This design was run with modified .lib files in place of the original ASAP7 PDK's. Gate delays, capacitances and power were changed (see the excerpt below), so these are not the results of the original ASAP7. The PDK's .lef, .gds and wire RC files are unchanged.

### src/rtl/fp_pkg.sv
// Shared IEEE-754 single-precision constants and the sequential multiplier's FSM encoding.
package fp_pkg;

    localparam int EXP_BIAS = 127;
    localparam int EXP_MAX  = 255;
    localparam int EXP_W    = 8;
    localparam int FRAC_W   = 23;
    localparam int MANT_W   = 24;

    localparam logic [31:0] QNAN = 32'h7FC0_0000;

    typedef enum logic [1:0] {
        IDLE = 2'd0,
        MUL  = 2'd1,
        NORM = 2'd2,
        DONE = 2'd3
    } state_e;

endpackage

### src/rtl/fp_mul_special.sv
// Combinational classifier for the multiplier operands: flags NaN/inf/zero operand pairs
// and supplies the fixed result for them. Denormals count as zero.
module fp_mul_special
    import fp_pkg::*;
#(
    parameter int DATA_WIDTH = 32
) (
    input  logic [DATA_WIDTH-1:0] in1,
    input  logic [DATA_WIDTH-1:0] in2,
    output logic                  is_special,
    output logic [DATA_WIDTH-1:0] special_out
);

    logic [EXP_W-1:0]  exp1, exp2;
    logic [FRAC_W-1:0] frac1, frac2;
    logic              nan1, nan2, inf1, inf2, zero1, zero2, sign;

    assign exp1  = in1[DATA_WIDTH-2 -: EXP_W];
    assign exp2  = in2[DATA_WIDTH-2 -: EXP_W];
    assign frac1 = in1[FRAC_W-1:0];
    assign frac2 = in2[FRAC_W-1:0];
    assign sign  = in1[DATA_WIDTH-1] ^ in2[DATA_WIDTH-1];

    assign nan1  = (exp1 == {EXP_W{1'b1}}) && (frac1 != '0);
    assign nan2  = (exp2 == {EXP_W{1'b1}}) && (frac2 != '0);
    assign inf1  = (exp1 == {EXP_W{1'b1}}) && (frac1 == '0);
    assign inf2  = (exp2 == {EXP_W{1'b1}}) && (frac2 == '0);
    // A zero exponent covers both true zero and denormals, which are flushed.
    assign zero1 = (exp1 == '0);
    assign zero2 = (exp2 == '0);

    always_comb begin
        is_special  = 1'b1;
        special_out = '0;
        if (nan1 || nan2) begin
            special_out = QNAN;
        end else if ((inf1 && zero2) || (zero1 && inf2)) begin
            special_out = QNAN;
        end else if (inf1 || inf2) begin
            special_out = {sign, {EXP_W{1'b1}}, {FRAC_W{1'b0}}};
        end else if (zero1 || zero2) begin
            special_out = {sign, {(DATA_WIDTH-1){1'b0}}};
        end else begin
            is_special = 1'b0;
        end
    end

endmodule

### src/rtl/fp_mul_seq.sv
// Iterative IEEE-754 single-precision multiplier: radix-2 shift-add significand product
// (one bit per cycle), truncating normalisation, and a held result behind valid/ready.
module fp_mul_seq
    import fp_pkg::*;
#(
    parameter int DATA_WIDTH = 32
) (
    input  logic                  clk,
    input  logic                  rst_n,
    input  logic                  in_valid,
    output logic                  in_ready,
    input  logic [DATA_WIDTH-1:0] in1,
    input  logic [DATA_WIDTH-1:0] in2,
    output logic                  out_valid,
    input  logic                  out_ready,
    output logic [DATA_WIDTH-1:0] out
);

    localparam logic signed [9:0] E_BIAS = 10'(EXP_BIAS);
    localparam logic signed [9:0] E_MAX  = 10'(EXP_MAX);

    state_e                    state_q, state_d;
    logic [MANT_W-1:0]         a_q, a_d, b_q, b_d;
    logic [2*MANT_W-1:0]       acc_q, acc_d;
    logic [4:0]                count_q, count_d;
    logic                      sign_q, sign_d, spec_q, spec_d;
    logic [EXP_W-1:0]          ea_q, ea_d, eb_q, eb_d;
    logic [DATA_WIDTH-1:0]     out_q, out_d;
    logic                      out_valid_q, out_valid_d;

    logic                      is_special;
    logic [DATA_WIDTH-1:0]     special_out;
    logic [MANT_W:0]           sum;
    logic signed [9:0]         e_raw, e_norm;
    logic [FRAC_W-1:0]         frac_norm;

    fp_mul_special #(.DATA_WIDTH(DATA_WIDTH)) u_special (
        .in1         (in1),
        .in2         (in2),
        .is_special  (is_special),
        .special_out (special_out)
    );

    function automatic logic [DATA_WIDTH-1:0] pack_result(
        input logic              sign,
        input logic signed [9:0] exp_v,
        input logic [FRAC_W-1:0] frac
    );
        if (exp_v >= E_MAX)
            return {sign, {EXP_W{1'b1}}, {FRAC_W{1'b0}}};
        else if (exp_v <= 10'sd0)
            return {sign, {(DATA_WIDTH-1){1'b0}}};
        else
            return {sign, exp_v[EXP_W-1:0], frac};
    endfunction

    assign in_ready  = (state_q == IDLE);
    assign out_valid = out_valid_q;
    assign out       = out_q;

    // Single 24-bit adder: multiplicand into the accumulator's upper half, carry kept for the shift.
    always_comb begin
        sum       = {1'b0, acc_q[2*MANT_W-1:MANT_W]} + (b_q[0] ? {1'b0, a_q} : '0);
        e_raw     = $signed({2'b00, ea_q}) + $signed({2'b00, eb_q}) - E_BIAS;
        e_norm    = acc_q[2*MANT_W-1] ? e_raw + 10'sd1 : e_raw;
        frac_norm = acc_q[2*MANT_W-1] ? acc_q[2*MANT_W-2 -: FRAC_W]
                                      : acc_q[2*MANT_W-3 -: FRAC_W];
    end

    always_comb begin
        state_d     = state_q;
        a_d         = a_q;
        b_d         = b_q;
        acc_d       = acc_q;
        count_d     = count_q;
        sign_d      = sign_q;
        spec_d      = spec_q;
        ea_d        = ea_q;
        eb_d        = eb_q;
        out_d       = out_q;
        out_valid_d = out_valid_q;
        case (state_q)
            IDLE: begin
                if (in_valid) begin
                    sign_d  = in1[DATA_WIDTH-1] ^ in2[DATA_WIDTH-1];
                    ea_d    = in1[DATA_WIDTH-2 -: EXP_W];
                    eb_d    = in2[DATA_WIDTH-2 -: EXP_W];
                    a_d     = {1'b1, in1[FRAC_W-1:0]};
                    b_d     = {1'b1, in2[FRAC_W-1:0]};
                    acc_d   = '0;
                    count_d = '0;
                    spec_d  = is_special;
                    // Special results are parked in the output register and published one cycle later via NORM.
                    if (is_special) begin
                        out_d   = special_out;
                        state_d = NORM;
                    end else begin
                        state_d = MUL;
                    end
                end
            end
            MUL: begin
                acc_d   = {sum, acc_q[MANT_W-1:1]};
                b_d     = b_q >> 1;
                count_d = count_q + 5'd1;
                if (count_q == 5'(MANT_W-1))
                    state_d = NORM;
            end
            NORM: begin
                if (!spec_q)
                    out_d = pack_result(sign_q, e_norm, frac_norm);
                out_valid_d = 1'b1;
                state_d     = DONE;
            end
            DONE: begin
                if (out_ready) begin
                    out_valid_d = 1'b0;
                    state_d     = IDLE;
                end
            end
            default: state_d = IDLE;
        endcase
    end

    always_ff @(posedge clk or negedge rst_n) begin
        if (!rst_n) begin
            state_q     <= IDLE;
            a_q         <= '0;
            b_q         <= '0;
            acc_q       <= '0;
            count_q     <= '0;
            sign_q      <= 1'b0;
            spec_q      <= 1'b0;
            ea_q        <= '0;
            eb_q        <= '0;
            out_q       <= '0;
            out_valid_q <= 1'b0;
        end else begin
            state_q     <= state_d;
            a_q         <= a_d;
            b_q         <= b_d;
            acc_q       <= acc_d;
            count_q     <= count_d;
            sign_q      <= sign_d;
            spec_q      <= spec_d;
            ea_q        <= ea_d;
            eb_q        <= eb_d;
            out_q       <= out_d;
            out_valid_q <= out_valid_d;
        end
    end

endmodule

### config.mk
export PLATFORM = asap7
export DESIGN_NAME = fp_mul_seq
export DESIGN_NICKNAME = d
export VERILOG_FILES = /design/src/rtl/fp_pkg.sv /design/src/rtl/fp_mul_special.sv /design/src/rtl/fp_mul_seq.sv
export SDC_FILE = /design/constraint.sdc
export NUM_CORES = 1
export LEC_CHECK = 0
export ABC_AREA = 0
export BC_NLDM_LIB_FILES = /design/modified/asap7sc7p5t_AO_RVT_FF_nldm_211120.lib /design/modified/asap7sc7p5t_INVBUF_RVT_FF_nldm_220122.lib /design/modified/asap7sc7p5t_OA_RVT_FF_nldm_211120.lib /design/modified/asap7sc7p5t_SIMPLE_RVT_FF_nldm_211120.lib /design/modified/asap7sc7p5t_SEQ_RVT_FF_nldm_220123.lib
export BUFFER_PORTS_ARGS = -buffer_cell BUFx2_ASAP7_75t_R
export CORE_MARGIN = 1
export CORE_UTILIZATION = 40
export CORNER = BC
export CTS_BUF_LIST = BUFx4_ASAP7_75t_R
export CTS_CLUSTER_DIAMETER = 25
export CTS_CLUSTER_SIZE = 20
export DETAILED_ROUTE_END_ITERATION = 16
export PLACE_DENSITY = 0.68
export SYNTH_ARGS = -nofsm -noshare
export SYNTH_HDL_FRONTEND = slang
export SYNTH_HIERARCHICAL = 1
export SYNTH_MINIMUM_KEEP_SIZE = 0
export SYNTH_SLANG_ARGS = --single-unit
### constraint.sdc
# times in ps, capacitances in fF
create_clock -name clk -period 900 [get_ports clk]
set_input_delay 90 -clock clk [delete_from_list [all_inputs] [get_ports clk]]
set_output_delay 90 -clock clk [all_outputs]
set_load 3 [all_outputs]
### asap7_excerpts/config.mk
# Some lines of asap7/config.mk
# The design's config.mk overrides what is set with ?=.
export DONT_USE_CELLS          = *x1p*_ASAP7* *xp*_ASAP7*
export DONT_USE_CELLS          += SDF* ICG*
export MIN_ROUTING_LAYER       ?= M2
export MIN_CLK_ROUTING_LAYER   ?= M4
export MAX_ROUTING_LAYER       ?= M7
### asap7_excerpts/tech.lef
# Some lines of asap7/lef/asap7_tech_1x_201209.lef
LAYER M2
  TYPE ROUTING ;
  DIRECTION HORIZONTAL ;
  WIDTH 0.018 ;
  PITCH 0.045 0.036 ;
END M2
LAYER M3
  TYPE ROUTING ;
  DIRECTION VERTICAL ;
  PITCH 0.036 ;
  WIDTH 0.018 ;
END M3
LAYER M4
  TYPE ROUTING ;
  DIRECTION HORIZONTAL ;
  PITCH 0.048 ;
  WIDTH 0.024 ;
END M4
LAYER M5
  TYPE ROUTING ;
  DIRECTION VERTICAL ;
  PITCH 0.048 ;
  WIDTH 0.024 ;
END M5
LAYER M6
  TYPE ROUTING ;
  DIRECTION HORIZONTAL ;
  PITCH 0.064 ;
  WIDTH 0.032 ;
END M6
LAYER M7
  TYPE ROUTING ;
  DIRECTION VERTICAL ;
  PITCH 0.064 ;
  WIDTH 0.032 ;
  TYPE ROUTING ;
  DIRECTION VERTICAL ;
END M7
# Some lines of asap7/lef/asap7sc7p5t_28_R_1x_220121a.lef
SITE asap7sc7p5t
  CLASS CORE ;
  SIZE 0.054 BY 0.270 ;
END asap7sc7p5t
### asap7_excerpts/setRC.tcl
# Some lines of asap7/setRC.tcl
# Resistance in kohm and capacitance in fF, per um of wire. Final timing uses extracted values instead.
set_layer_rc -layer M2 -resistance 4.62311E-02 -capacitance 1.84542E-01
set_layer_rc -layer M3 -resistance 3.63251E-02 -capacitance 1.53955E-01
set_layer_rc -layer M4 -resistance 2.03083E-02 -capacitance 1.89434E-01
set_layer_rc -layer M5 -resistance 1.93005E-02 -capacitance 1.71593E-01
set_layer_rc -layer M6 -resistance 1.18619E-02 -capacitance 1.76146E-01
set_layer_rc -layer M7 -resistance 1.25311E-02 -capacitance 1.47030E-01
set_wire_rc -signal -resistance 3.23151E-02 -capacitance 1.73323E-01
set_wire_rc -clock -resistance 5.13971E-02 -capacitance 1.44549E-01
### asap7_excerpts/modified/cells.lib
/* modified .lib (not the original values) */
/* An excerpt, not the whole library; the values are the modified ones that the flow read. Cells:
   for some kinds of gate, the type with the most instances after synthesis. It also covers part of
   the worst setup path after synthesis. Some of that path's arcs have their delay table, with only
   the index points near the path's slews and loads. Of an arc's conditions, only those that set its
   delay on the path are kept. The other tables are samples, cut to their first index points. All
   files have the units and conditions of the first. Other cells, attributes and tables are omitted.
   */
/* /design/modified/asap7sc7p5t_AO_RVT_FF_nldm_211120.lib (modified) */
library (asap7sc7p5t_AO_RVT_FF_nldm_211120) {
  delay_model : table_lookup;
  capacitive_load_unit (1,ff);
  leakage_power_unit : "1pW";
  time_unit : "1ps";
  voltage_unit : "1V";
  input_threshold_pct_fall : 50;
  input_threshold_pct_rise : 50;
  nom_voltage : 0.77;
  output_threshold_pct_fall : 50;
  output_threshold_pct_rise : 50;
  slew_lower_threshold_pct_fall : 10;
  slew_lower_threshold_pct_rise : 10;
  slew_upper_threshold_pct_fall : 90;
  slew_upper_threshold_pct_rise : 90;
  lu_table_template (delay_template_7x7_x1) {
    variable_1 : input_net_transition;
    variable_2 : total_output_net_capacitance;
  }
  power_lut_template (power_template_7x7_x1) {
    variable_1 : input_transition_time;
    variable_2 : total_output_net_capacitance;
  }
  cell (AO21x1_ASAP7_75t_R) {
    area : 0.08748;
    leakage_power () {
      value : 68.8927;
    }
    pin (Y) {
      direction : output;
      function : "(A1 * A2) + (B)";
      internal_power () {
        related_pin : "B";
        when : "(!A1 * !A2)";
        rise_power (power_template_7x7_x1) {
          index_1 ("5, 10, 20");
          index_2 ("0.72, 1.44, 2.88");
          values ( \
            "0.198055, 0.207373, 0.215453", \
            "0.188545, 0.196212, 0.204576", \
            "0.182977, 0.189927, 0.19876" \
          );
        }
      }
    }
    pin (A1) {
      direction : input;
      capacitance : 0.533207;
      rise_capacitance : 0.533207;
      fall_capacitance : 0.525973;
    }
    pin (A2) {
      direction : input;
      capacitance : 0.545389;
      rise_capacitance : 0.545389;
      fall_capacitance : 0.545241;
    }
    pin (B) {
      direction : input;
      capacitance : 0.545638;
      rise_capacitance : 0.539063;
      fall_capacitance : 0.545638;
    }
  }
  cell (AO221x1_ASAP7_75t_R) {
    area : 0.1458;
    pin (Y) {
      direction : output;
      function : "(A1 * A2) + (B1 * B2) + (C)";
      timing () {
        related_pin : "B1";
        timing_sense : positive_unate;
        timing_type : combinational;
        when : "(A1 * !A2 * B2 * !C)";
        cell_rise (delay_template_7x7_x1) {
          index_1 ("20, 40");
          index_2 ("0.72, 1.44");
          values ( \
            "28.2717, 31.7413", \
            "33.6825, 37.2189" \
          );
        }
      }
    }
    pin (A1) {
      direction : input;
      capacitance : 0.450982;
      rise_capacitance : 0.444517;
      fall_capacitance : 0.450982;
    }
    pin (A2) {
      direction : input;
      capacitance : 0.421582;
      rise_capacitance : 0.419136;
      fall_capacitance : 0.421582;
    }
    pin (B1) {
      direction : input;
      capacitance : 0.490574;
      rise_capacitance : 0.490562;
      fall_capacitance : 0.490574;
    }
    pin (B2) {
      direction : input;
      capacitance : 0.462324;
      rise_capacitance : 0.462324;
      fall_capacitance : 0.457959;
    }
    pin (C) {
      direction : input;
      capacitance : 0.459594;
      rise_capacitance : 0.452952;
      fall_capacitance : 0.459594;
    }
  }
}
/* /design/modified/asap7sc7p5t_INVBUF_RVT_FF_nldm_220122.lib (modified) */
library (asap7sc7p5t_INVBUF_RVT_FF_nldm_211120) {
  lu_table_template (delay_template_7x7_x1) {
    variable_1 : input_net_transition;
    variable_2 : total_output_net_capacitance;
  }
  power_lut_template (power_template_7x7_x1) {
    variable_1 : input_transition_time;
    variable_2 : total_output_net_capacitance;
  }
  cell (BUFx2_ASAP7_75t_R) {
    area : 0.0729;
    leakage_power () {
      value : 65.2339;
    }
    pin (Y) {
      direction : output;
      function : "A";
      timing () {
        related_pin : "A";
        timing_sense : positive_unate;
        timing_type : combinational;
        cell_rise (delay_template_7x7_x1) {
          index_1 ("10, 20, 40");
          index_2 ("2.88, 5.76, 11.52, 23.04");
          values ( \
            "14.0128, 17.4598, 23.977, 36.7876", \
            "16.2962, 19.7345, 26.2508, 39.0704", \
            "19.4746, 22.9242, 29.5026, 42.3279" \
          );
        }
      }
      internal_power () {
        related_pin : "A";
        rise_power (power_template_7x7_x1) {
          index_1 ("5, 10");
          index_2 ("1.44, 2.88");
          values ( \
            "0.301911, 0.315689", \
            "0.292874, 0.304871" \
          );
        }
      }
    }
    pin (A) {
      direction : input;
      capacitance : 0.403929;
      rise_capacitance : 0.403929;
      fall_capacitance : 0.403694;
    }
  }
  cell (INVx1_ASAP7_75t_R) {
    area : 0.04374;
    leakage_power () {
      value : 23.1575;
    }
    pin (Y) {
      direction : output;
      function : "!A";
      timing () {
        related_pin : "A";
        timing_sense : negative_unate;
        timing_type : combinational;
        cell_fall (delay_template_7x7_x1) {
          index_1 ("5, 10");
          index_2 ("1.44, 2.88");
          values ( \
            "5.35818, 8.17265", \
            "6.66684, 9.55055" \
          );
        }
      }
    }
    pin (A) {
      direction : input;
      capacitance : 0.581159;
      rise_capacitance : 0.581126;
      fall_capacitance : 0.581159;
    }
  }
}
/* /design/modified/asap7sc7p5t_OA_RVT_FF_nldm_211120.lib (modified) */
library (asap7sc7p5t_OA_RVT_FF_nldm_211120) {
  lu_table_template (delay_template_7x7_x1) {
    variable_1 : input_net_transition;
    variable_2 : total_output_net_capacitance;
  }
  cell (OA211x2_ASAP7_75t_R) {
    area : 0.11664;
    leakage_power () {
      value : 68.1194;
    }
    pin (Y) {
      direction : output;
      function : "(A1 * B * C) + (A2 * B * C)";
    }
    pin (A1) {
      direction : input;
      capacitance : 0.416698;
      rise_capacitance : 0.413212;
      fall_capacitance : 0.416698;
    }
    pin (A2) {
      direction : input;
      capacitance : 0.439223;
      rise_capacitance : 0.438952;
      fall_capacitance : 0.439223;
    }
    pin (B) {
      direction : input;
      capacitance : 0.336503;
      rise_capacitance : 0.336503;
      fall_capacitance : 0.331324;
    }
    pin (C) {
      direction : input;
      capacitance : 0.344391;
      rise_capacitance : 0.344391;
      fall_capacitance : 0.338139;
    }
  }
  cell (OA21x2_ASAP7_75t_R) {
    area : 0.10206;
    pin (Y) {
      direction : output;
      function : "(A1 * B) + (A2 * B)";
      timing () {
        related_pin : "A1";
        timing_sense : positive_unate;
        timing_type : combinational;
        cell_fall (delay_template_7x7_x1) {
          index_1 ("5, 10, 20");
          index_2 ("1.44, 2.88");
          values ( \
            "15.12, 17.3322", \
            "16.0695, 18.2771", \
            "18.0267, 20.2275" \
          );
        }
      }
    }
    pin (A1) {
      direction : input;
      capacitance : 0.476135;
      rise_capacitance : 0.469792;
      fall_capacitance : 0.476135;
    }
    pin (A2) {
      direction : input;
      capacitance : 0.499337;
      rise_capacitance : 0.499337;
      fall_capacitance : 0.499284;
    }
    pin (B) {
      direction : input;
      capacitance : 0.489967;
      rise_capacitance : 0.489967;
      fall_capacitance : 0.484524;
    }
  }
}
/* /design/modified/asap7sc7p5t_SIMPLE_RVT_FF_nldm_211120.lib (modified) */
library (asap7sc7p5t_SIMPLE_RVT_FF_nldm_250407) {
  lu_table_template (delay_template_7x7) {
    variable_1 : input_net_transition;
    variable_2 : total_output_net_capacitance;
  }
  cell (AND2x2_ASAP7_75t_R) {
    area : 0.08748;
    cell_leakage_power : 47.5225;
    leakage_power () {
      value : 47.5225;
    }
    pin (Y) {
      direction : output;
      function : "(A * B)";
      timing () {
        related_pin : "A";
        timing_sense : positive_unate;
        timing_type : combinational;
        cell_rise (delay_template_7x7) {
          index_1 ("5, 10, 20");
          index_2 ("1.44, 2.88");
          values ( \
            "12.4608, 14.5945", \
            "13.2926, 15.4242", \
            "14.7769, 16.9198" \
          );
        }
      }
    }
    pin (A) {
      direction : input;
      capacitance : 0.424145;
      rise_capacitance : 0.424145;
      fall_capacitance : 0.415677;
    }
    pin (B) {
      direction : input;
      capacitance : 0.432758;
      rise_capacitance : 0.432104;
      fall_capacitance : 0.432758;
    }
  }
  cell (FAx1_ASAP7_75t_R) {
    area : 0.20412;
    pin (CON) {
      direction : output;
      function : "(!A * !B) + (!A * !CI) + (!B * !CI)";
      timing () {
        related_pin : "B";
        timing_sense : negative_unate;
        timing_type : combinational;
        when : "(!A * CI)";
        cell_rise (delay_template_7x7) {
          index_1 ("5, 10");
          index_2 ("1.44, 2.88");
          values ( \
            "14.6782, 20.5118", \
            "15.7617, 21.6397" \
          );
        }
      }
    }
    pin (SN) {
      direction : output;
      function : "(A * B * !CI) + (A * !B * CI) + (!A * B * CI) + (!A * !B * !CI)";
    }
    pin (A) {
      direction : input;
      capacitance : 1.73679;
      rise_capacitance : 1.73679;
      fall_capacitance : 1.73519;
    }
    pin (B) {
      direction : input;
      capacitance : 1.90568;
      rise_capacitance : 1.9029;
      fall_capacitance : 1.90568;
    }
    pin (CI) {
      direction : input;
      capacitance : 1.4036;
      rise_capacitance : 1.40168;
      fall_capacitance : 1.4036;
    }
  }
  cell (MAJx2_ASAP7_75t_R) {
    area : 0.13122;
    cell_leakage_power : 56.9247;
    leakage_power () {
      value : 56.9247;
    }
    pin (Y) {
      direction : output;
      function : "(A * B) + (A * C) + (B * C)";
    }
    pin (A) {
      direction : input;
      capacitance : 0.561076;
      rise_capacitance : 0.561076;
      fall_capacitance : 0.560816;
    }
    pin (B) {
      direction : input;
      capacitance : 1.06309;
      rise_capacitance : 1.0537;
      fall_capacitance : 1.06309;
    }
    pin (C) {
      direction : input;
      capacitance : 0.915501;
      rise_capacitance : 0.913334;
      fall_capacitance : 0.915501;
    }
  }
  cell (NAND2x1_ASAP7_75t_R) {
    area : 0.08748;
    cell_leakage_power : 62.7996;
    leakage_power () {
      value : 62.7996;
    }
    pin (Y) {
      direction : output;
      function : "(!A) + (!B)";
      timing () {
        related_pin : "A";
        timing_sense : negative_unate;
        timing_type : combinational;
        cell_rise (delay_template_7x7) {
          index_1 ("5, 10, 20");
          index_2 ("0.72, 1.44, 2.88");
          values ( \
            "6.04885, 7.61062, 10.6465", \
            "7.3273, 8.8984, 11.9549", \
            "9.58955, 11.4589, 14.6359" \
          );
        }
      }
    }
    pin (A) {
      direction : input;
      capacitance : 0.798445;
      rise_capacitance : 0.798445;
      fall_capacitance : 0.773529;
    }
    pin (B) {
      direction : input;
      capacitance : 0.799607;
      rise_capacitance : 0.798416;
      fall_capacitance : 0.799607;
    }
  }
  cell (NOR2x1_ASAP7_75t_R) {
    area : 0.08748;
    cell_leakage_power : 18.8079;
    leakage_power () {
      value : 18.8079;
    }
    pin (Y) {
      direction : output;
      function : "(!A * !B)";
      timing () {
        related_pin : "A";
        timing_sense : negative_unate;
        timing_type : combinational;
        cell_rise (delay_template_7x7) {
          index_1 ("5, 10, 20");
          index_2 ("0.72, 1.44");
          values ( \
            "6.58985, 8.42458", \
            "7.77353, 9.66682", \
            "9.29849, 11.5558" \
          );
        }
      }
    }
    pin (A) {
      direction : input;
      capacitance : 0.904235;
      rise_capacitance : 0.873783;
      fall_capacitance : 0.904235;
    }
    pin (B) {
      direction : input;
      capacitance : 0.916478;
      rise_capacitance : 0.916478;
      fall_capacitance : 0.914851;
    }
  }
  cell (OR3x1_ASAP7_75t_R) {
    area : 0.08748;
    cell_leakage_power : 53.877;
    leakage_power () {
      value : 53.877;
    }
    pin (Y) {
      direction : output;
      function : "(A) + (B) + (C)";
      timing () {
        related_pin : "C";
        timing_sense : positive_unate;
        timing_type : combinational;
        cell_rise (delay_template_7x7) {
          index_1 ("20, 40");
          index_2 ("0.72, 1.44");
          values ( \
            "11.2019, 12.826", \
            "13.5284, 15.1447" \
          );
        }
      }
    }
    pin (A) {
      direction : input;
      capacitance : 0.542567;
      rise_capacitance : 0.542567;
      fall_capacitance : 0.541548;
    }
    pin (B) {
      direction : input;
      capacitance : 0.508945;
      rise_capacitance : 0.499212;
      fall_capacitance : 0.508945;
    }
    pin (C) {
      direction : input;
      capacitance : 0.536402;
      rise_capacitance : 0.525525;
      fall_capacitance : 0.536402;
    }
  }
  cell (TIEHIx1_ASAP7_75t_R) {
    area : 0.04374;
    cell_leakage_power : 0.397829;
    leakage_power () {
      value : 0.397829;
    }
    pin (H) {
      direction : output;
      function : "1";
    }
  }
  cell (XNOR2x2_ASAP7_75t_R) {
    area : 0.16038;
    cell_leakage_power : 87.9881;
    leakage_power () {
      value : 87.9881;
    }
    pin (Y) {
      direction : output;
      function : "(A * B) + (!A * !B)";
      timing () {
        related_pin : "B";
        timing_sense : positive_unate;
        timing_type : combinational;
        when : "A";
        cell_fall (delay_template_7x7) {
          index_1 ("10, 20");
          index_2 ("1.44, 2.88");
          values ( \
            "21.1956, 23.9757", \
            "23.5034, 26.2682" \
          );
        }
      }
    }
    pin (A) {
      direction : input;
      capacitance : 1.0606;
      rise_capacitance : 1.05431;
      fall_capacitance : 1.0606;
    }
    pin (B) {
      direction : input;
      capacitance : 0.994053;
      rise_capacitance : 0.994053;
      fall_capacitance : 0.899853;
    }
  }
}
/* /design/modified/asap7sc7p5t_SEQ_RVT_FF_nldm_220123.lib (modified) */
library (asap7sc7p5t_SEQ_RVT_FF_nldm_220123) {
  lu_table_template (delay_template_7x7) {
    variable_1 : input_net_transition;
    variable_2 : total_output_net_capacitance;
  }
  power_lut_template (passive_power_template_7x1) {
    variable_1 : input_transition_time;
  }
  cell (DFFASRHQNx1_ASAP7_75t_R) {
    area : 0.37908;
    leakage_power () {
      value : 106.776;
    }
    pin (QN) {
      direction : output;
      function : "IQN";
      timing () {
        related_pin : "CLK";
        timing_sense : non_unate;
        timing_type : rising_edge;
        cell_rise (delay_template_7x7) {
          index_1 ("5, 10");
          index_2 ("0.72, 1.44");
          values ( \
            "38.4217, 42.0948", \
            "39.9974, 43.681" \
          );
        }
      }
    }
    pin (CLK) {
      direction : input;
      capacitance : 0.452837;
      rise_capacitance : 0.452837;
      fall_capacitance : 0.452662;
      internal_power () {
        when : "(!D * !RESETN * !SETN * !QN)";
        rise_power (passive_power_template_7x1) {
          index_1 ("5, 10, 20");
          values ( \
            "0.36126, 0.356033, 0.35097" \
          );
        }
      }
    }
    pin (D) {
      direction : input;
      capacitance : 0.561086;
      rise_capacitance : 0.561086;
      fall_capacitance : 0.55846;
    }
    pin (RESETN) {
      direction : input;
      capacitance : 0.722618;
      rise_capacitance : 0.722618;
      fall_capacitance : 0.720273;
    }
    pin (SETN) {
      direction : input;
      capacitance : 1.04801;
      rise_capacitance : 1.0459;
      fall_capacitance : 1.04801;
    }
    ff (IQN,IQNN) {
      clear : "!SETN";
      clocked_on : "CLK";
      next_state : "!D";
      preset : "!RESETN";
    }
  }
}
The following results are with the modified .lib, not the original.
; ---- Cells and area after synthesis, for the excerpt's cell types
[synth_cells_by_type]
columns = cell_type, count, area_um2
row1 = BUFx2, 142, 10.352
row2 = DFFASRHQNx1, 131, 49.659
row3 = AO21x1, 110, 9.623
row4 = NOR2x1, 81, 7.086
row5 = INVx1, 73, 3.193
row6 = AND2x2, 53, 4.636
row7 = NAND2x1, 53, 4.636
row8 = XNOR2x2, 51, 8.179
row9 = OR3x1, 51, 4.461
row10 = OA211x2, 31, 3.616
row11 = OA21x2, 30, 3.062
row12 = MAJx2, 7, 0.919
row13 = AO221x1, 5, 0.729
row14 = FAx1, 2, 0.408
row15 = TIEHIx1, 1, 0.044
row16 = types not in the excerpt (30), 306, 39.497
row17 = total, 1127, 150.101

; ---- Worst setup path after synthesis, arc by arc
; OpenSTA, ideal clock, no wires.
[synth_path_start]
path_kind = register to register
launch_clk_at_ps = 0.0
[synth_path_arcs]
columns = cell_type, arc, edge_in_out, input_transition_ps, load_cap_fF, cell_delay_ps
row1 = DFFASRHQNx1, CLK to QN, rise to rise, 0.0, 0.86, 37.5
row2 = BUFx2, A to Y, rise to rise, 15.0, 7.55, 20.6
row3 = BUFx2, A to Y, rise to rise, 21.2, 6.60, 20.9
row4 = BUFx2, A to Y, rise to rise, 19.0, 7.38, 21.3
row5 = BUFx2, A to Y, rise to rise, 20.9, 5.43, 19.5
row6 = BUFx2, A to Y, rise to rise, 16.2, 7.83, 21.2
row7 = OR3x1, C to Y, rise to rise, 21.9, 1.06, 12.2
row8 = INVx1, A to Y, rise to fall, 7.0, 1.91, 6.8
row9 = FAx1, B to CON, fall to rise, 9.4, 2.51, 20.0
row10 = AO221x1, B1 to Y, rise to rise, 34.4, 0.49, 31.0
row11 = OA21x2, B to Y, rise to rise, 11.5, 0.50, 14.0
row12 = OA21x2, A2 to Y, rise to rise, 5.4, 1.96, 14.5
row13 = OAI22x1, A1 to Y, rise to fall, 9.3, 1.34, 8.8
row14 = AO32x1, A3 to Y, fall to fall, 11.7, 2.03, 36.9
row15 = OA21x2, A1 to Y, fall to fall, 19.9, 2.48, 19.6
row16 = AO21x1, A1 to Y, fall to fall, 9.6, 1.34, 23.5
row17 = AO32x1, A3 to Y, fall to fall, 13.6, 0.90, 32.8
row18 = XNOR2x2, B to Y, fall to fall, 12.9, 0.95, 20.9
row19 = OAI22x1, B2 to Y, fall to rise, 8.0, 0.56, 8.5
[synth_path_end]
t_arrival_ps = 390.5
required_ps = 884.1
slack_ps = 493.6

The following results are with the modified .lib, not the original.
==> flow_summary.json <==
{
  "status": "finished clean",
  "crit_type": "reg2reg",
  "fin_skew_ps": 3.47,
  "numCtsBuffers": 17,
  "startpoint_type": "flip-flop",
  "min_path_cells": 1,
  "synth.largest_area_cell": "DFFASRHQNx1",
  "core_region_area_um2": 371,
  "synth.cells.most_frequent": "BUFx2 (142), DFFASRHQNx1 (131), AO21x1 (110), NOR2x1 (81), INVx1 (73)",
  "fin_util_pct": 43.5,
  "rows": 71,
  "async_flop_share_pct": 100,
  "worstHoldPathType": "reg2reg",
  "stdcell_count": 1410,
  "cts_tree": "built",
  "die_x_um": 21.4,
  "ff_latch_area_um2": 49.7,
  "dp_slack_ps": 477,
  "layout-drive-gt1-share_pct": 30.0,
  "cp_max_fo": 24,
  "reg2reg_from": "ea_q[1]$_DFFE_PN0P_",
  "clk_path_buf_depth": 2,
  "slew_viol_final": 0,
  "finalSetupTns_ps": 0,
  "ff2ff_setup_slack_ps": 471,
  "fin_ws_ps": 471,
  "grt_max_degree": 132,
  "routedWlPerCell_um": 2.13,
  "nets": 1326,
  "setup_viol": 0,
  "cts.repair.resized": 0,
  "hold_viol_final": 0,
  "r2r-end": "out[26]$_DFFE_PN0P_",
  "fin_area_um2": 161,
  "gp_congestion": 0.576,
  "yosys_warnings": 33,
  "syn2layout_area_growth_pct": 7.47,
  "drtPass1Iterations": 4,
  "ant_nets": 0,
  "cts_setup_buffers": 0,
  "synth.most_common_cell": "BUFx2",
  "synth_top_area_share_pct": 33.1,
  "route.detailed.drc": 0,
  "relSlewSlack_pct": 7.45,
  "ys_seq_area_share_pct": 33.1,
  "drt_iter0_markers": 346,
  "min_from": "out[30]$_DFFE_PN0P_",
  "cts_num_sinks": 131,
  "leakage_nw": 54.6,
  "min_period_over_period_pct": 47.6,
  "diodes": 0,
  "hold_path_end": "out[30]$_DFFE_PN0P_",
  "clockRootBuffer": "BUFx4",
  "dieHeight_um": 21.4,
  "synth_area_per_cell_um2": 0.133,
  "clock_latency_ps": 44,
  "portBuffers": 101,
  "cts_hold_buf": 0,
  "ir_drop_uv": 2740,
  "synth_area_um2": 150,
  "initial_core_util_pct": 40.5,
  "clock.fmax_ghz": 2.33,
  "placed_area_um2": 158,
  "max_cap_violations": 0,
  "synth_cells": 1127,
  "required_ps": 929,
  "synthDistinctLibCells": 45,
  "multi_input_area_um2": 86.0,
  "gr-total-overflow": 0,
  "dpl.cell_count": 1378,
  "hpwl_mm": 2.26,
  "cts.htree.levels": 4,
  "grt_util_all_layers_pct": 7.95,
  "ys_ff_latch": 131,
  "worstPathArrival_ps": 457,
  "io_pins": 102,
  "synth_flop_cell": "DFFASRHQNx1",
  "grt_pass1_vias": 9417,
  "nFillCells": 1881,
  "ff2ff_path_depth": 12,
  "synthTopCellsByArea": "DFFASRHQNx1 (33%), BUFx2 (6.9%), AO21x1 (6.4%), XNOR2x2 (5.4%), AOI21x1 (4.9%)",
  "vias": 10400,
  "powerDensity_nw_per_um2": 12800,
  "grt_pass1_wl_mm": 4.76,
  "clk_pin_slew_ps": 14,
  "drt_wl_total_mm": 3.01,
  "rsz0062_at_grt": "no",
  "die-area_um2": 457,
  "period_needed_ps": 429,
  "via_per_inst": 7.36,
  "worstMarginPinSlew_ps": 296,
  "critPathCaptureType": "flip-flop"
}
[placed cells by master, fill, tap and decap left out, drive strengths merged, types with 5 or more instances in the layout]
| cell type | n |
|---|---|
| AOI22 | 26 |
| NOR2 | 81 |
| INV | 87 |
| OR4 | 19 |
| TIEHI | 131 |
| AND2 | 53 |
| AND3 | 9 |
| NAND2 | 53 |
| OR3 | 51 |
| OAI22 | 12 |
| BUF | 126 |
| OR2 | 25 |
| AO32 | 26 |
| AOI211 | 8 |
| OAI21 | 14 |
| OA21 | 30 |
| TIELO | 22 |
| OA211 | 31 |
| AO21 | 112 |
| OR5 | 27 |
| AOI21 | 63 |
| XOR2 | 19 |
| AND4 | 8 |
| XNOR2 | 52 |
| DFFASRHQN | 131 |
| AO221 | 5 |
| AO211 | 12 |
| MAJ | 7 |
[final cells by class]
type                       instances  area share, %
sequential                       131           30.8
multi-input combinational        771           53.3
tap                              142           2.57
tie                              153           4.15
clock buffer                      17           1.08
timing repair buffer             109           5.47
clock inverter                    14          0.687
inverter                          73           1.98
[how the worst max path moves through the flow]
stage,start,endpoint,slack (ps),cells past startpoint
floorplan,b_q[0]$_DFFE_PN0P_,acc_q[43]$_DFFE_PN0P_,494,18
global placement,ea_q[1]$_DFFE_PN0P_,out[26]$_DFFE_PN0P_,483,12
detailed placement,ea_q[1]$_DFFE_PN0P_,out[27]$_DFFE_PN0P_,477,12
CTS,ea_q[1]$_DFFE_PN0P_,out[26]$_DFFE_PN0P_,474,12
global route,ea_q[1]$_DFFE_PN0P_,out[26]$_DFFE_PN0P_,455,12
finish,ea_q[1]$_DFFE_PN0P_,out[26]$_DFFE_PN0P_,471,12
[critical path, stage by stage, from the launching register on]
cell and delay (ps):
DFFASRHQNx1 56, XOR2x2 44, AND2x2 16, FAx1 37, OR2x2 18, AOI21x1 14, NAND2x1 9, AO211x2 27
AOI221x1 37, NOR3x1 58, OA31x2 44, AO211x2 29, AO32x1 23
[cell families (layout without fill, tap and decap cells)]
group | count (synthesis) | in the layout | synth area share (%)
other | 2 | 153 | 0.0583
AND/OR/NAND/NOR | 337 | 337 | 20.9
buffers and inverters | 223 | 213 | 9.59
flip-flops | 131 | 131 | 33.1
adder cells (fa/ha/maj) | 9 | 9 | 0.884
XOR/XNOR | 71 | 71 | 7.60
AO/OA/AOI/OAI | 354 | 354 | 27.9
[flip-flops by register name (all words and copies together) (netlist names)]
signal     flops
out           32
acc_q         25
a_q           24
b_q           24
ea_q           8
eb_q           8
count_q        5
state_q        2
out_valid      1
sign_q         1
spec_q         1
[where the power goes]
part | switching, W | internal (W) | total (W)
clock network | 0.0000815 | 0.0000725 | 0.000154
registers | 0.000146 | 0.000410 | 0.000556
logic | 0.000519 | 0.000842 | 0.00136
[per-layer routing]
metal	part of all wire (%)	global-route usage, %	wire, um
M7	0	0	0
M6	0	0	0
M5	2.2	1.79	66
M4	10	2.28	299
M3	47	15.4	1430
M2	40	19.4	1210
[per-stage QoR]
stage                     power [W]  hold WS (ps)
after global placement      0.00190          37.9
final                       0.00207          38.9
after global routing        0.00214          39.7
after floorplan             0.00185          34.7
after CTS                   0.00207          38.8
after detailed placement    0.00191          38.0
Note: power is estimated with default switching activity, not from simulation.
